--- config.mk ---
export PLATFORM = ihp-sg13g2
export DESIGN_NAME = fetch_queue_stage
export DESIGN_NICKNAME = d
export VERILOG_FILES = /design/src/rtl/fetch_queue_stage.sv
export SDC_FILE = /design/constraint.sdc
export NUM_CORES = 1
export LEC_CHECK = 0
export ABC_CLOCK_PERIOD_IN_PS = 1400
export CAP_MARGIN = 25
export CORE_UTILIZATION = 61
export DETAILED_ROUTE_END_ITERATION = 16
export DONT_BUFFER_PORTS = 1
export PLACE_DENSITY = 0.81
export SETUP_SLACK_MARGIN = 0.3
export SLEW_MARGIN = 10
export SYNTH_ARGS = -nofsm -noshare
export SYNTH_HDL_FRONTEND = slang
export SYNTH_SLANG_ARGS = --single-unit
--- constraint.sdc ---
create_clock -name clk -period 1.4 [get_ports clk]
set_clock_uncertainty 0.15 [all_clocks]
set_input_delay 0.07 -clock clk [delete_from_list [all_inputs] [get_ports clk]]
set_output_delay 0.07 -clock clk [all_outputs]
set_load 0.005 [all_outputs]
--- src/rtl/fetch_queue_stage.sv ---
// Instruction fetch: owns the PC, buffers {pc, instr} pairs in a DEPTH-entry queue for decode.
// Latency: a word fetched in cycle N is at the queue head in cycle N+1 when the queue was empty.
// Backpressure: instr_ready low fills the queue, then the PC holds; redirect squashes everything.
module fetch_queue_stage #(
  parameter int         DEPTH    = 2,
  parameter logic [7:0] PC_STEP  = 8'd1,
  parameter logic [7:0] RESET_PC = 8'h00
) (
  input  logic        clk,
  input  logic        reset,
  output logic [7:0]  imem_addr,
  input  logic [15:0] imem_rdata,
  input  logic        redirect,
  input  logic [7:0]  redirect_target,
  output logic [15:0] instr,
  output logic [7:0]  instr_pc,
  output logic        instr_valid,
  input  logic        instr_ready,
  output logic [15:0] fetch_count
);

  localparam int PTR_W = (DEPTH > 1) ? $clog2(DEPTH) : 1;
  localparam int CNT_W = $clog2(DEPTH + 1);
  localparam logic [CNT_W-1:0] DEPTH_C   = CNT_W'(DEPTH);
  localparam logic [PTR_W-1:0] LAST_SLOT = PTR_W'(DEPTH - 1);

  logic [7:0]       pc_q, pc_d;
  logic [CNT_W-1:0] count_q, count_d;
  logic [PTR_W-1:0] rd_ptr_q, rd_ptr_d;
  logic [PTR_W-1:0] wr_ptr_q, wr_ptr_d;
  logic [15:0]      fetch_count_q, fetch_count_d;
  logic [7:0]       mem_pc_q    [DEPTH];
  logic [7:0]       mem_pc_d    [DEPTH];
  logic [15:0]      mem_instr_q [DEPTH];
  logic [15:0]      mem_instr_d [DEPTH];

  logic deq;
  logic can_enq;
  logic enq;

  function automatic logic [PTR_W-1:0] ptr_inc(input logic [PTR_W-1:0] p);
    return (p == LAST_SLOT) ? '0 : p + PTR_W'(1);
  endfunction

  // Head presentation: a redirect hides the head so nothing stale is consumed.
  always_comb begin
    instr_valid = (count_q != '0) & ~redirect;
    instr       = instr_valid ? mem_instr_q[rd_ptr_q] : 16'h0000;
    instr_pc    = instr_valid ? mem_pc_q[rd_ptr_q]    : 8'h00;
    imem_addr   = pc_q;
    fetch_count = fetch_count_q;
  end

  // Queue/PC next state; redirect overrides enqueue, dequeue and pointer motion.
  always_comb begin
    deq     = instr_valid & instr_ready;
    can_enq = (count_q < DEPTH_C) | deq;
    enq     = can_enq & ~redirect;

    pc_d          = pc_q;
    count_d       = count_q;
    rd_ptr_d      = rd_ptr_q;
    wr_ptr_d      = wr_ptr_q;
    fetch_count_d = fetch_count_q;
    mem_pc_d      = mem_pc_q;
    mem_instr_d   = mem_instr_q;

    if (redirect) begin
      pc_d     = redirect_target;
      count_d  = '0;
      rd_ptr_d = '0;
      wr_ptr_d = '0;
    end else begin
      if (enq) begin
        mem_pc_d[wr_ptr_q]    = pc_q;
        mem_instr_d[wr_ptr_q] = imem_rdata;
        wr_ptr_d              = ptr_inc(wr_ptr_q);
        pc_d                  = pc_q + PC_STEP;
        if (fetch_count_q != 16'hFFFF) begin
          fetch_count_d = fetch_count_q + 16'd1;
        end
      end
      if (deq) begin
        rd_ptr_d = ptr_inc(rd_ptr_q);
      end
      unique case ({enq, deq})
        2'b10:   count_d = count_q + CNT_W'(1);
        2'b01:   count_d = count_q - CNT_W'(1);
        default: count_d = count_q;
      endcase
    end
  end

  // State registers; reset empties the queue immediately.
  always_ff @(posedge clk or negedge reset) begin
    if (!reset) begin
      pc_q          <= RESET_PC;
      count_q       <= '0;
      rd_ptr_q      <= '0;
      wr_ptr_q      <= '0;
      fetch_count_q <= '0;
      for (int i = 0; i < DEPTH; i++) begin
        mem_pc_q[i]    <= '0;
        mem_instr_q[i] <= '0;
      end
    end else begin
      pc_q          <= pc_d;
      count_q       <= count_d;
      rd_ptr_q      <= rd_ptr_d;
      wr_ptr_q      <= wr_ptr_d;
      fetch_count_q <= fetch_count_d;
      mem_pc_q      <= mem_pc_d;
      mem_instr_q   <= mem_instr_d;
    end
  end

endmodule
==> results of run 1 <==
cell usage in the layout, fill, tap and decap left out, drive strengths merged:
master,synthesis,routed
nand4,6,6
dfrbpq,76,76
nand3b,1,1
xnor2,15,15
buf,18,96
mux2,49,49
or2,1,1
o21ai,9,9
nand3,6,6
a22oi,1,1
nor2,34,34
nor3,8,8
nand2,13,13
or3,2,2
a21o,2,2
inv,7,11
a21oi,30,30
and2,5,5
nor4,5,5
dlygate4sd3,0,19
xor2,4,4
nor2b,26,26
nand2b,2,2
metal layers:
metal   vias up  part of all wire, %  global-route usage, %
Metal5        -                    0                      0
Metal2     1232                   56                   24.5
Metal4        0                  3.3                  0.121
Metal1     1345                    -                      -
Metal3       63                   40                   12.7
flip-flops by register name, indices dropped and copies added, names as in the netlist:
register     count
rd_ptr_q         1
fetch_count     16
mem_pc_q        16
count_q          2
imem_addr        8
wr_ptr_q         1
mem_instr_q     32
timing repair:
item | CTS | global route
cloned | 0 | 0
hold buffers | 17 | 2
pin swaps | 40 | 23
setup endpoints to repair | 95 | 99
setup buffers | 32 | 12
resized for setup | 85 | 25
hold endpoints to repair | 145 | 128
per-stage QoR:
step / total power [mW] / instances / utilization [%] / hold WS, ns / setup slack, ns
CTS: 6.26 / 407 / 80.4 / -0.350 / 0.184
floorplan: 4.30 / 320 / - / -0.000361 / 0.243
finish: 6.33 / 421 / 82.7 / -0.351 / 0.132
detailed placement: 4.48 / 326 / 65.2 / -0.00597 / 0.0949
global placement: 4.44 / 326 / 65.2 / -0.0109 / 0.127
global route: 6.57 / 421 / 82.7 / -0.368 / 0.0697
cell type report:
class	instances	share of cell area (%)
flip-flops and latches	76	45.2
multi-input cells	219	33.1
repair buffers	87	15.2
clock buffers	28	5.68
inverters	7	0.546
clock inverters	4	0.262
logic make-up (layout without fill, tap and decap cells):
group                     after synthesis  in the layout  share of synthesized area [%]
DFF                                    76             76                           57.6
and+or+nand+nor                       109            109                           15.4
buffers and inverters                  25            126                           2.98
muxes                                  49             49                           13.8
AOI/OAI and AO/OA                      42             42                           6.03
xor gates and xnor gates               19             19                           4.27
how the worst min path moves through the flow:
stage                start    endpoint  slack [ns]  cells past startpoint
5_1_grt           redirect  count_q[0]       -0.37                      1
6_report          redirect  count_q[0]       -0.35                      1
4_1_cts           redirect    rd_ptr_q       -0.35                      1
3_3_place_gp      redirect    rd_ptr_q       -0.01                      1
3_5_place_dp      redirect    rd_ptr_q      -0.006                      1
2_1_floorplan  instr_ready  count_q[1]     -0.0004                      1
worst max-delay path: cells and delay by family (launching register included):
kind	cells	cell delay, ns
flops	1	0.23
buf+inv	2	0.25
compound gates	1	0.10
simple gates	3	0.41
power by group:
| part | internal (mW) | total, mW | switching (mW) |
|---|---|---|---|
| clock network | 0.957 | 1.55 | 0.598 |
| registers | 3.57 | 3.82 | 0.247 |
| logic | 0.566 | 0.956 | 0.389 |
==> reports/metrics.cfg, run 1 <==
[drt]
via_per_inst=6.27
drc=0
first_pass_iters=4
antenna_left=0
via_count=2640
drt_iter0_markers=164
metal3_length_um=5060
drt_wl_total_um=12500
metal2Wirelength_um=7040
wl_metal4_um=407
post_drt_wl_per_cell_um=29.7

[global_routing]
grt_overflow=0
grt_pass1_wl_um=18800
antenna_found_initial=0
grt_pass1_vias=2665
grt_max_degree=77
grt_usage_pct=8.93

[synth]
avgSynthCellArea_um2=20.2
synth_top_cell_by_area=dfrbpq_1
synthFlopType=dfrbpq_1
synth_nets=348
seq_area_frac_synth_pct=57.6
synthMostInstantiatedCell=dfrbpq_1
synth_top_area_share_pct=57.6
syn_area_um2=6460
yosysUniqueCellTypes=29
synth_warnings=1
netlist_instances=320
synth-seq-cells=76
synthTopCellsByCount=dfrbpq_1 (76), mux2_1 (49), nor2_1 (33)
synth_area_leaders=dfrbpq_1 (58%), mux2_1 (14%), a21oi_1 (4.2%)

[timing]
drv_fanout=1
tightest_slew_ns=0.232
hold_ws_ns=-0.351
setup_viol=0
fin_setup_tns_ns=0
slew_violations=0
final.min_clock_period_ns=1.27
hold_viol_final=128
rsz0062_at_grt=yes
finalCritPeriodShare_pct=90.6
slew_headroom_pct=90.8
fmax_ghz=0.788

[clocking]
cts_buffer_depth=2
clkSinkCount=76
insertion_delay_ns=0.33
htree_levels=4
cts_tree=done
root_buffer=buf_4
clk_pin_slew_ns=0.03
numCtsBuffers=17

[worst_setup_path]
cp_max_fo=5
rrSetupSlack_ns=0.13
max_stage_delay_ns=0.23
cp_slowest_cell=dfrbpq_2
crit_end=fetch_count[6]
r2r_start=fetch_count[2]
crit_start=fetch_count[2]
worst_r2r_endpoint=fetch_count[6]
crit_required_ns=1.44
reg2reg_depth=6
worstPathArrival_ns=1.31
crit_type=register to register
end_kind=register
critPathLaunchType=register
path_cells=nand4_1, buf_4, nor3_2, buf_1, nand3_1, a22oi_1

[min_path]
worstHoldPathType=primary input to register

[place]
placed_area_um2=6560
hpwl_um=7580
port_buffers=0
gp_congestion=0.504

[cells_and_area]
final_nets=436
multi_input_area_um2=2750
area_growth_pct=28.5
antennaDiodeCount=0
regArea_um2=3760
drive_gt1_share_pct=30.2
fillers=314
final_cell_area_um2=8310

[floorplanning]
die_height_um=138
core_region_area_um2=10000
die_w_um=138
die_area_um2=19000
n_tap_cell=0
start_util_pct=64.3
rows=26
ios=77

[pwr]
ir_worst_vdd_uv=7110
pwr_density_cell_nw_per_um2=762
cellLeakagePower_nw=195

[flow_run]
maxCapViolCount=0

[outcome]
violations=hold timing, fanout limit
status=finished, violations left

Power figures use the tool's default switching activity.
==> inputs of run 2 (changes only) <==
HOLD_SLACK_MARGIN = 0.1   (was unset)
==> reports/metrics.cfg, run 2 (same netlist as run 1, synthesis figures left out) <==
[worst_setup_path]
critPathLaunchType=register
path_cells=nand4_1, buf_4, nor3_2, buf_1, nand3_1, a22oi_1
end_kind=register
worst_r2r_endpoint=fetch_count[6]
crit_buf_inv=2  ; unchanged
max_stage_delay_ns=0.23  ; about the same
reg2reg_depth=6  ; unchanged
crit_type=register to register
cp_slowest_cell=dfrbpq_2
rrSetupSlack_ns=0.13  ; about the same
cp_top_family=simple AND/OR/NAND/NOR gates
worstPathArrival_ns=1.31  ; about the same
r2r_start=fetch_count[2]
crit_required_ns=1.44  ; about the same
cp_max_fo=5  ; unchanged

[drt]
first_pass_iters=4  ; unchanged
via_count=2640  ; unchanged
via_per_inst=6.27  ; unchanged
drt_iter0_markers=162  ; -1.2%
post_drt_wl_per_cell_um=29.7  ; about the same
antenna_left=0  ; unchanged
drt_wl_total_um=12500  ; about the same
drc=0  ; unchanged

[timing]
finalCritPeriodShare_pct=90.6  ; unchanged
hold_ws_ns=-0.351  ; +0.00000100 ns
tightest_slew_ns=0.232  ; unchanged
slew_headroom_pct=90.8  ; unchanged
drv_fanout=1  ; unchanged
fin_setup_tns_ns=0  ; unchanged
hold_viol_final=128  ; unchanged
fmax_ghz=0.788  ; unchanged
slew_violations=0  ; unchanged
rsz0062_at_grt=yes
final.min_clock_period_ns=1.27  ; unchanged
setup_viol=0  ; unchanged

[min_path]
hold_path_depth=1  ; unchanged
hp-start=redirect
whs_endpoint=count_q[0]
worstHoldPathType=primary input to register

[pwr]
swShare_pct=19.5  ; about the same
p_switching_mw=1.23  ; about the same
cellLeakagePower_nw=195  ; unchanged
p_clk_share_pct=24.6  ; about the same
combPwrFrac_pct=15.1  ; about the same
pwr_density_cell_nw_per_um2=762  ; about the same
seqPwrFrac_pct=60.3  ; about the same
power.internal_mw=5.09  ; unchanged
ir_worst_vdd_uv=7110  ; unchanged

[outcome]
violations=hold timing, fanout limit
status=finished, violations left

[cells_and_area]
final_common_cell=dfrbpq_1
antennaDiodeCount=0  ; unchanged
area_growth_pct=28.5  ; unchanged
final_cell_mix=dfrbpq_1 (58), mux2_1 (49), buf_1 (42)
largest_reg_flops=32  ; unchanged
final_nets=436  ; unchanged
regMostFlops=mem_instr_q
fillers=314  ; unchanged
final_util_pct=82.7  ; unchanged
drive_gt1_share_pct=30.2  ; unchanged

[global_routing]
antenna_found_initial=0  ; unchanged
grt_pass1_wl_um=18800  ; unchanged
grt_max_degree=77  ; unchanged
grt_overflow=0  ; unchanged
grt_usage_pct=8.93  ; unchanged
grt_pass1_vias=2665  ; unchanged

[clocking]
insertion_delay_ns=0.33  ; about the same
numCtsBuffers=17  ; unchanged
cts_tree=done
root_buffer=buf_4
htree_levels=4  ; unchanged
cts_buffer_depth=2  ; unchanged
clkSinkCount=76  ; unchanged
clk_pin_slew_ns=0.03  ; about the same

[floorplanning]
rows=26  ; unchanged
die_height_um=138  ; unchanged
die_w_um=138  ; unchanged
n_tap_cell=0  ; unchanged
start_util_pct=64.3  ; unchanged
core_region_area_um2=10000  ; unchanged
die_area_um2=19000  ; unchanged
ios=77  ; unchanged

[place]
port_buffers=0  ; unchanged
hpwl_um=7580  ; unchanged
gp_congestion=0.504  ; unchanged

[flow_run]
maxCapViolCount=0  ; unchanged

-- run 2: cell counts in the layout (fill, tap and decap cells not counted) --
Identical to the previous run, type by type.
-- run 2: power groups by stage --
stage,Combinational (mW),Clock [mW],Sequential (mW)
CTS,0.882,1.58,3.80
global route,1.04,1.67,3.86
floorplan,0.564,0,3.73
global placement,0.639,0,3.80
finish,0.956,1.55,3.82
detailed placement,0.661,0,3.82
-- run 2: layer usage --
layer	part of all wire [%]	routed length, um	global-route usage, %
Metal5	0	0	0
Metal4	3.3	407	0.121
Metal3	40	5060	12.7
Metal2	56	7040	24.5
-- run 2: worst max-delay path by stage --
stage                   start              end  slack [ns]  depth (start not counted)
2_1_floorplan  fetch_count[2]  fetch_count[14]        0.24                          4
3_5_place_dp   fetch_count[4]  fetch_count[10]        0.09                          4
5_1_grt            count_q[1]        instr[10]        0.07                          5
3_3_place_gp   fetch_count[3]  fetch_count[10]        0.13                          4
6_report       fetch_count[2]   fetch_count[6]        0.13                          6
4_1_cts            count_q[1]      instr_pc[1]        0.18                          4
-- run 2: per-stage QoR --
stage / area [um^2] / hold WS (ns) / worst slack [ns] / total power, mW / instances
after floorplan: 6520 / -0.000361 / 0.243 / 4.30 / 320
after global placement: 6560 / -0.0109 / 0.127 / 4.44 / 326
after detailed placement: 6560 / -0.00597 / 0.0949 / 4.48 / 326
after CTS: 8080 / -0.350 / 0.184 / 6.26 / 407
after global routing: 8310 / -0.368 / 0.0697 / 6.57 / 421
final: 8310 / -0.351 / 0.132 / 6.33 / 421
-- run 2: layout make-up --
type                    count  area (um^2)  area share, %
repair buffers             87         1260           15.2
inverters                   7         45.4          0.546
clock inverters             4         21.8          0.262
multi-input cells         219         2750           33.1
clock buffers              28          472           5.68
flip-flops and latches     76         3760           45.2
-- run 2: timing repair --
item	CTS	global route
hold buffers	17	2
hold endpoints to repair	152	152
setup endpoints to repair	95	99
pin swaps	40	23
gates resized for setup	85	25
setup buffers	32	12
==> inputs of run 3 (changes only) <==
ABC_AREA = 1   (was unset)
CORE_UTILIZATION = 62   (was 61)
PLACE_DENSITY = 0.82   (was 0.81)
==> reports/metrics.cfg, run 3 <==
[worst_setup_path]
crit_buf_inv=5  ; +3
crit_required_ns=1.45  ; about the same
crit_top_cell=buf_1
max_stage_delay_ns=0.19  ; -0.04 ns
path_cells=nand2_2, nor3_2, nand4_1, nor3_2, nand4_1, buf_2, nor2_2, nand3_1, buf_1, buf_1, buf_1, buf_1, o21ai_1
worstPathArrival_ns=1.79  ; +0.48 ns
cp_slowest_cell=dfrbpq_2
r2r_start=fetch_count[1]
crit_type=register to register
cp_max_fo=2  ; -3
reg2reg_depth=13  ; +7
cp_top_family=simple AND/OR/NAND/NOR gates
rrSetupSlack_ns=-0.34  ; -0.47 ns
critPathLaunchType=register
worst_r2r_endpoint=fetch_count[15]
end_kind=register

[clocking]
insertion_delay_ns=0.33  ; about the same
root_buffer=buf_4
cts_buffer_depth=2  ; unchanged
clk_pin_slew_ns=0.03  ; about the same
numCtsBuffers=17  ; unchanged
clkSinkCount=76  ; unchanged
cts_hold_buffers=53  ; +36
htree_levels=4  ; unchanged
cts_tree=done

[timing]
fmax_ghz=0.574  ; -27%
setup_viol=16  ; +16
fin_setup_tns_ns=-5.14  ; -5.14 ns
slew_headroom_pct=92.5  ; +1.8 points
tightest_slew_ns=0.187  ; -0.0442 ns
final.min_clock_period_ns=1.74  ; +0.475 ns
drv_fanout=1  ; unchanged
hold_ws_ns=-0.311  ; +0.0404 ns
finalCritPeriodShare_pct=125  ; +34 points
post-route-worst-setup-slack_ns=-0.343  ; -0.475 ns
hold_viol_final=76  ; -41%
slew_violations=0  ; unchanged
rsz0062_at_grt=yes

[drt]
first_pass_iters=4  ; unchanged
via_count=3507  ; +33%
via_per_inst=5.95  ; -5.0%
drt_iter0_markers=301  ; +86%
post_drt_wl_per_cell_um=25.4  ; -15%
drt_wl_total_um=14900  ; +19%
antenna_left=0  ; unchanged
drc=0  ; unchanged

[floorplanning]
die_w_um=139  ; +0.85%
die_height_um=139  ; +0.85%
ios=77  ; unchanged
die_area_um2=19400  ; +1.7%
n_tap_cell=0  ; unchanged
core_region_area_um2=10600  ; +5.3%
rows=27  ; +3.8%
start_util_pct=63.5  ; -0.83 points

[cells_and_area]
final_nets=604  ; +39%
area_growth_pct=35.4
final_common_cell=buf_1
regArea_um2=3740  ; -0.53%
regMostFlops=mem_instr_q
fillers=339  ; +8.0%
antennaDiodeCount=0  ; unchanged
final_cell_area_um2=9100  ; +9.6%
final_cell_mix=buf_1 (73), dfrbpq_1 (69), nand2_1 (67)
final_util_pct=86.0  ; +3.4 points
multi_input_area_um2=2710  ; -1.7%
largest_reg_flops=32  ; unchanged
drive_gt1_share_pct=18.8  ; -11 points
finalNonFillerCells=589  ; +40%

[min_path]
worstHoldPathType=primary input to asynchronous set/reset pin

[pwr]
power.internal_mw=4.85  ; -4.8%
p_switching_mw=1.23  ; about the same
swShare_pct=20.3  ; +0.79 points
power_mw=6.08  ; -3.9%
pwr_density_cell_nw_per_um2=668  ; -12%
cellLeakagePower_nw=181  ; -7.0%
seqPwrFrac_pct=59.0  ; -1.3 points
combPwrFrac_pct=15.4  ; +0.3 points
ir_worst_vdd_uv=8000  ; +13%
p_clk_share_pct=25.7  ; +1.1 points

[synth]
synthMostInstantiatedCell=dfrbpq_1
synth_top_cell_by_area=dfrbpq_1
synth_warnings=1  ; unchanged
synth_nets=460  ; +32%
syn_area_um2=6720  ; +4.0%
avgSynthCellArea_um2=15.6  ; -23%
netlist_instances=432  ; +35%
synthTopCellsByCount=dfrbpq_1 (76), nand2_1 (73), o21ai_1 (62)
synth_top_area_share_pct=55.4  ; -2.2 points
synth_area_leaders=dfrbpq_1 (55%), o21ai_1 (8.4%), nand2_1 (7.9%)
synth-seq-cells=76  ; unchanged
seq_area_frac_synth_pct=55.4  ; -2.2 points
synthFlopType=dfrbpq_1
yosysUniqueCellTypes=20  ; -31%

[flow_run]
maxCapViolCount=0  ; unchanged

[outcome]
violations=hold timing, fanout limit, setup timing
status=finished, violations left

[global_routing]
grt_overflow=0  ; unchanged
grt_max_degree=77  ; unchanged
grt_pass1_wl_um=23500  ; +25%
grt_usage_pct=10.6  ; +1.7 points
grt_pass1_vias=3433  ; +29%
antenna_found_initial=0  ; unchanged

[place]
placed_area_um2=6990  ; +6.6%
preCtsSetupSlack_ns=-0.224  ; -0.319 ns
port_buffers=0  ; unchanged
hpwl_um=8720  ; +15%
gp_congestion=0.508  ; +0.81%
dp_cells=468  ; +44%

==> run 3: what timing repair did <==
| item | CTS | global route |
|---|---|---|
| pin swaps | 41 | 16 |
| resized for setup | 73 | 33 |
| setup buffers | 26 | 9 |
| cloned | 0 | 0 |
| endpoints found under the hold margin | 152 | 76 |
| endpoints found under the setup margin | 93 | 97 |
==> run 3: layout make-up <==
cell class              instances  share of cell area [%]
multi-input cells             290                    29.7
clock buffers                  28                    5.18
repair buffers                149                    21.1
clock inverters                 4                   0.239
inverters                      42                    2.71
flip-flops and latches         76                    41.0
==> run 3: worst max path at each step <==
stage                    from               to  slack (ns)  cells after the start
6_report       fetch_count[1]  fetch_count[15]       -0.34                     13
5_1_grt        fetch_count[1]  fetch_count[15]       -0.45                     13
4_1_cts        fetch_count[1]   fetch_count[4]       -0.21                     11
3_5_place_dp   fetch_count[1]   fetch_count[3]       -0.22                     11
3_3_place_gp   fetch_count[2]   fetch_count[0]        -0.1                     11
2_1_floorplan  fetch_count[0]   fetch_count[9]       -0.36                     10
==> run 3: cells by family after synthesis <==
logic type,Yosys count,share of synthesized area [%]
flip-flops,76,55.4
AO/OA/AOI/OAI,98,13.4
AND/OR/NAND/NOR,178,21.6
XOR/XNOR,14,3.02
buffers and inverters,66,6.56
==> run 3: per-layer routing <==
layer,wire [um],GRT usage (%),vias to the layer above
Metal1,-,-,1778
Metal2,8550,30.2,1641
Metal3,5830,14.2,88
Metal4,558,0.145,0
Metal5,0,0,-
==> run 3: power groups by stage <==
stage	sequential, mW	combinational [mW]	clock, mW
2_1_floorplan	3.58	0.468	0
3_3_place_gp	3.58	0.629	0
3_5_place_dp	3.60	0.659	0
4_1_cts	3.57	0.858	1.58
5_1_grt	3.61	1.04	1.68
6_report	3.59	0.935	1.56
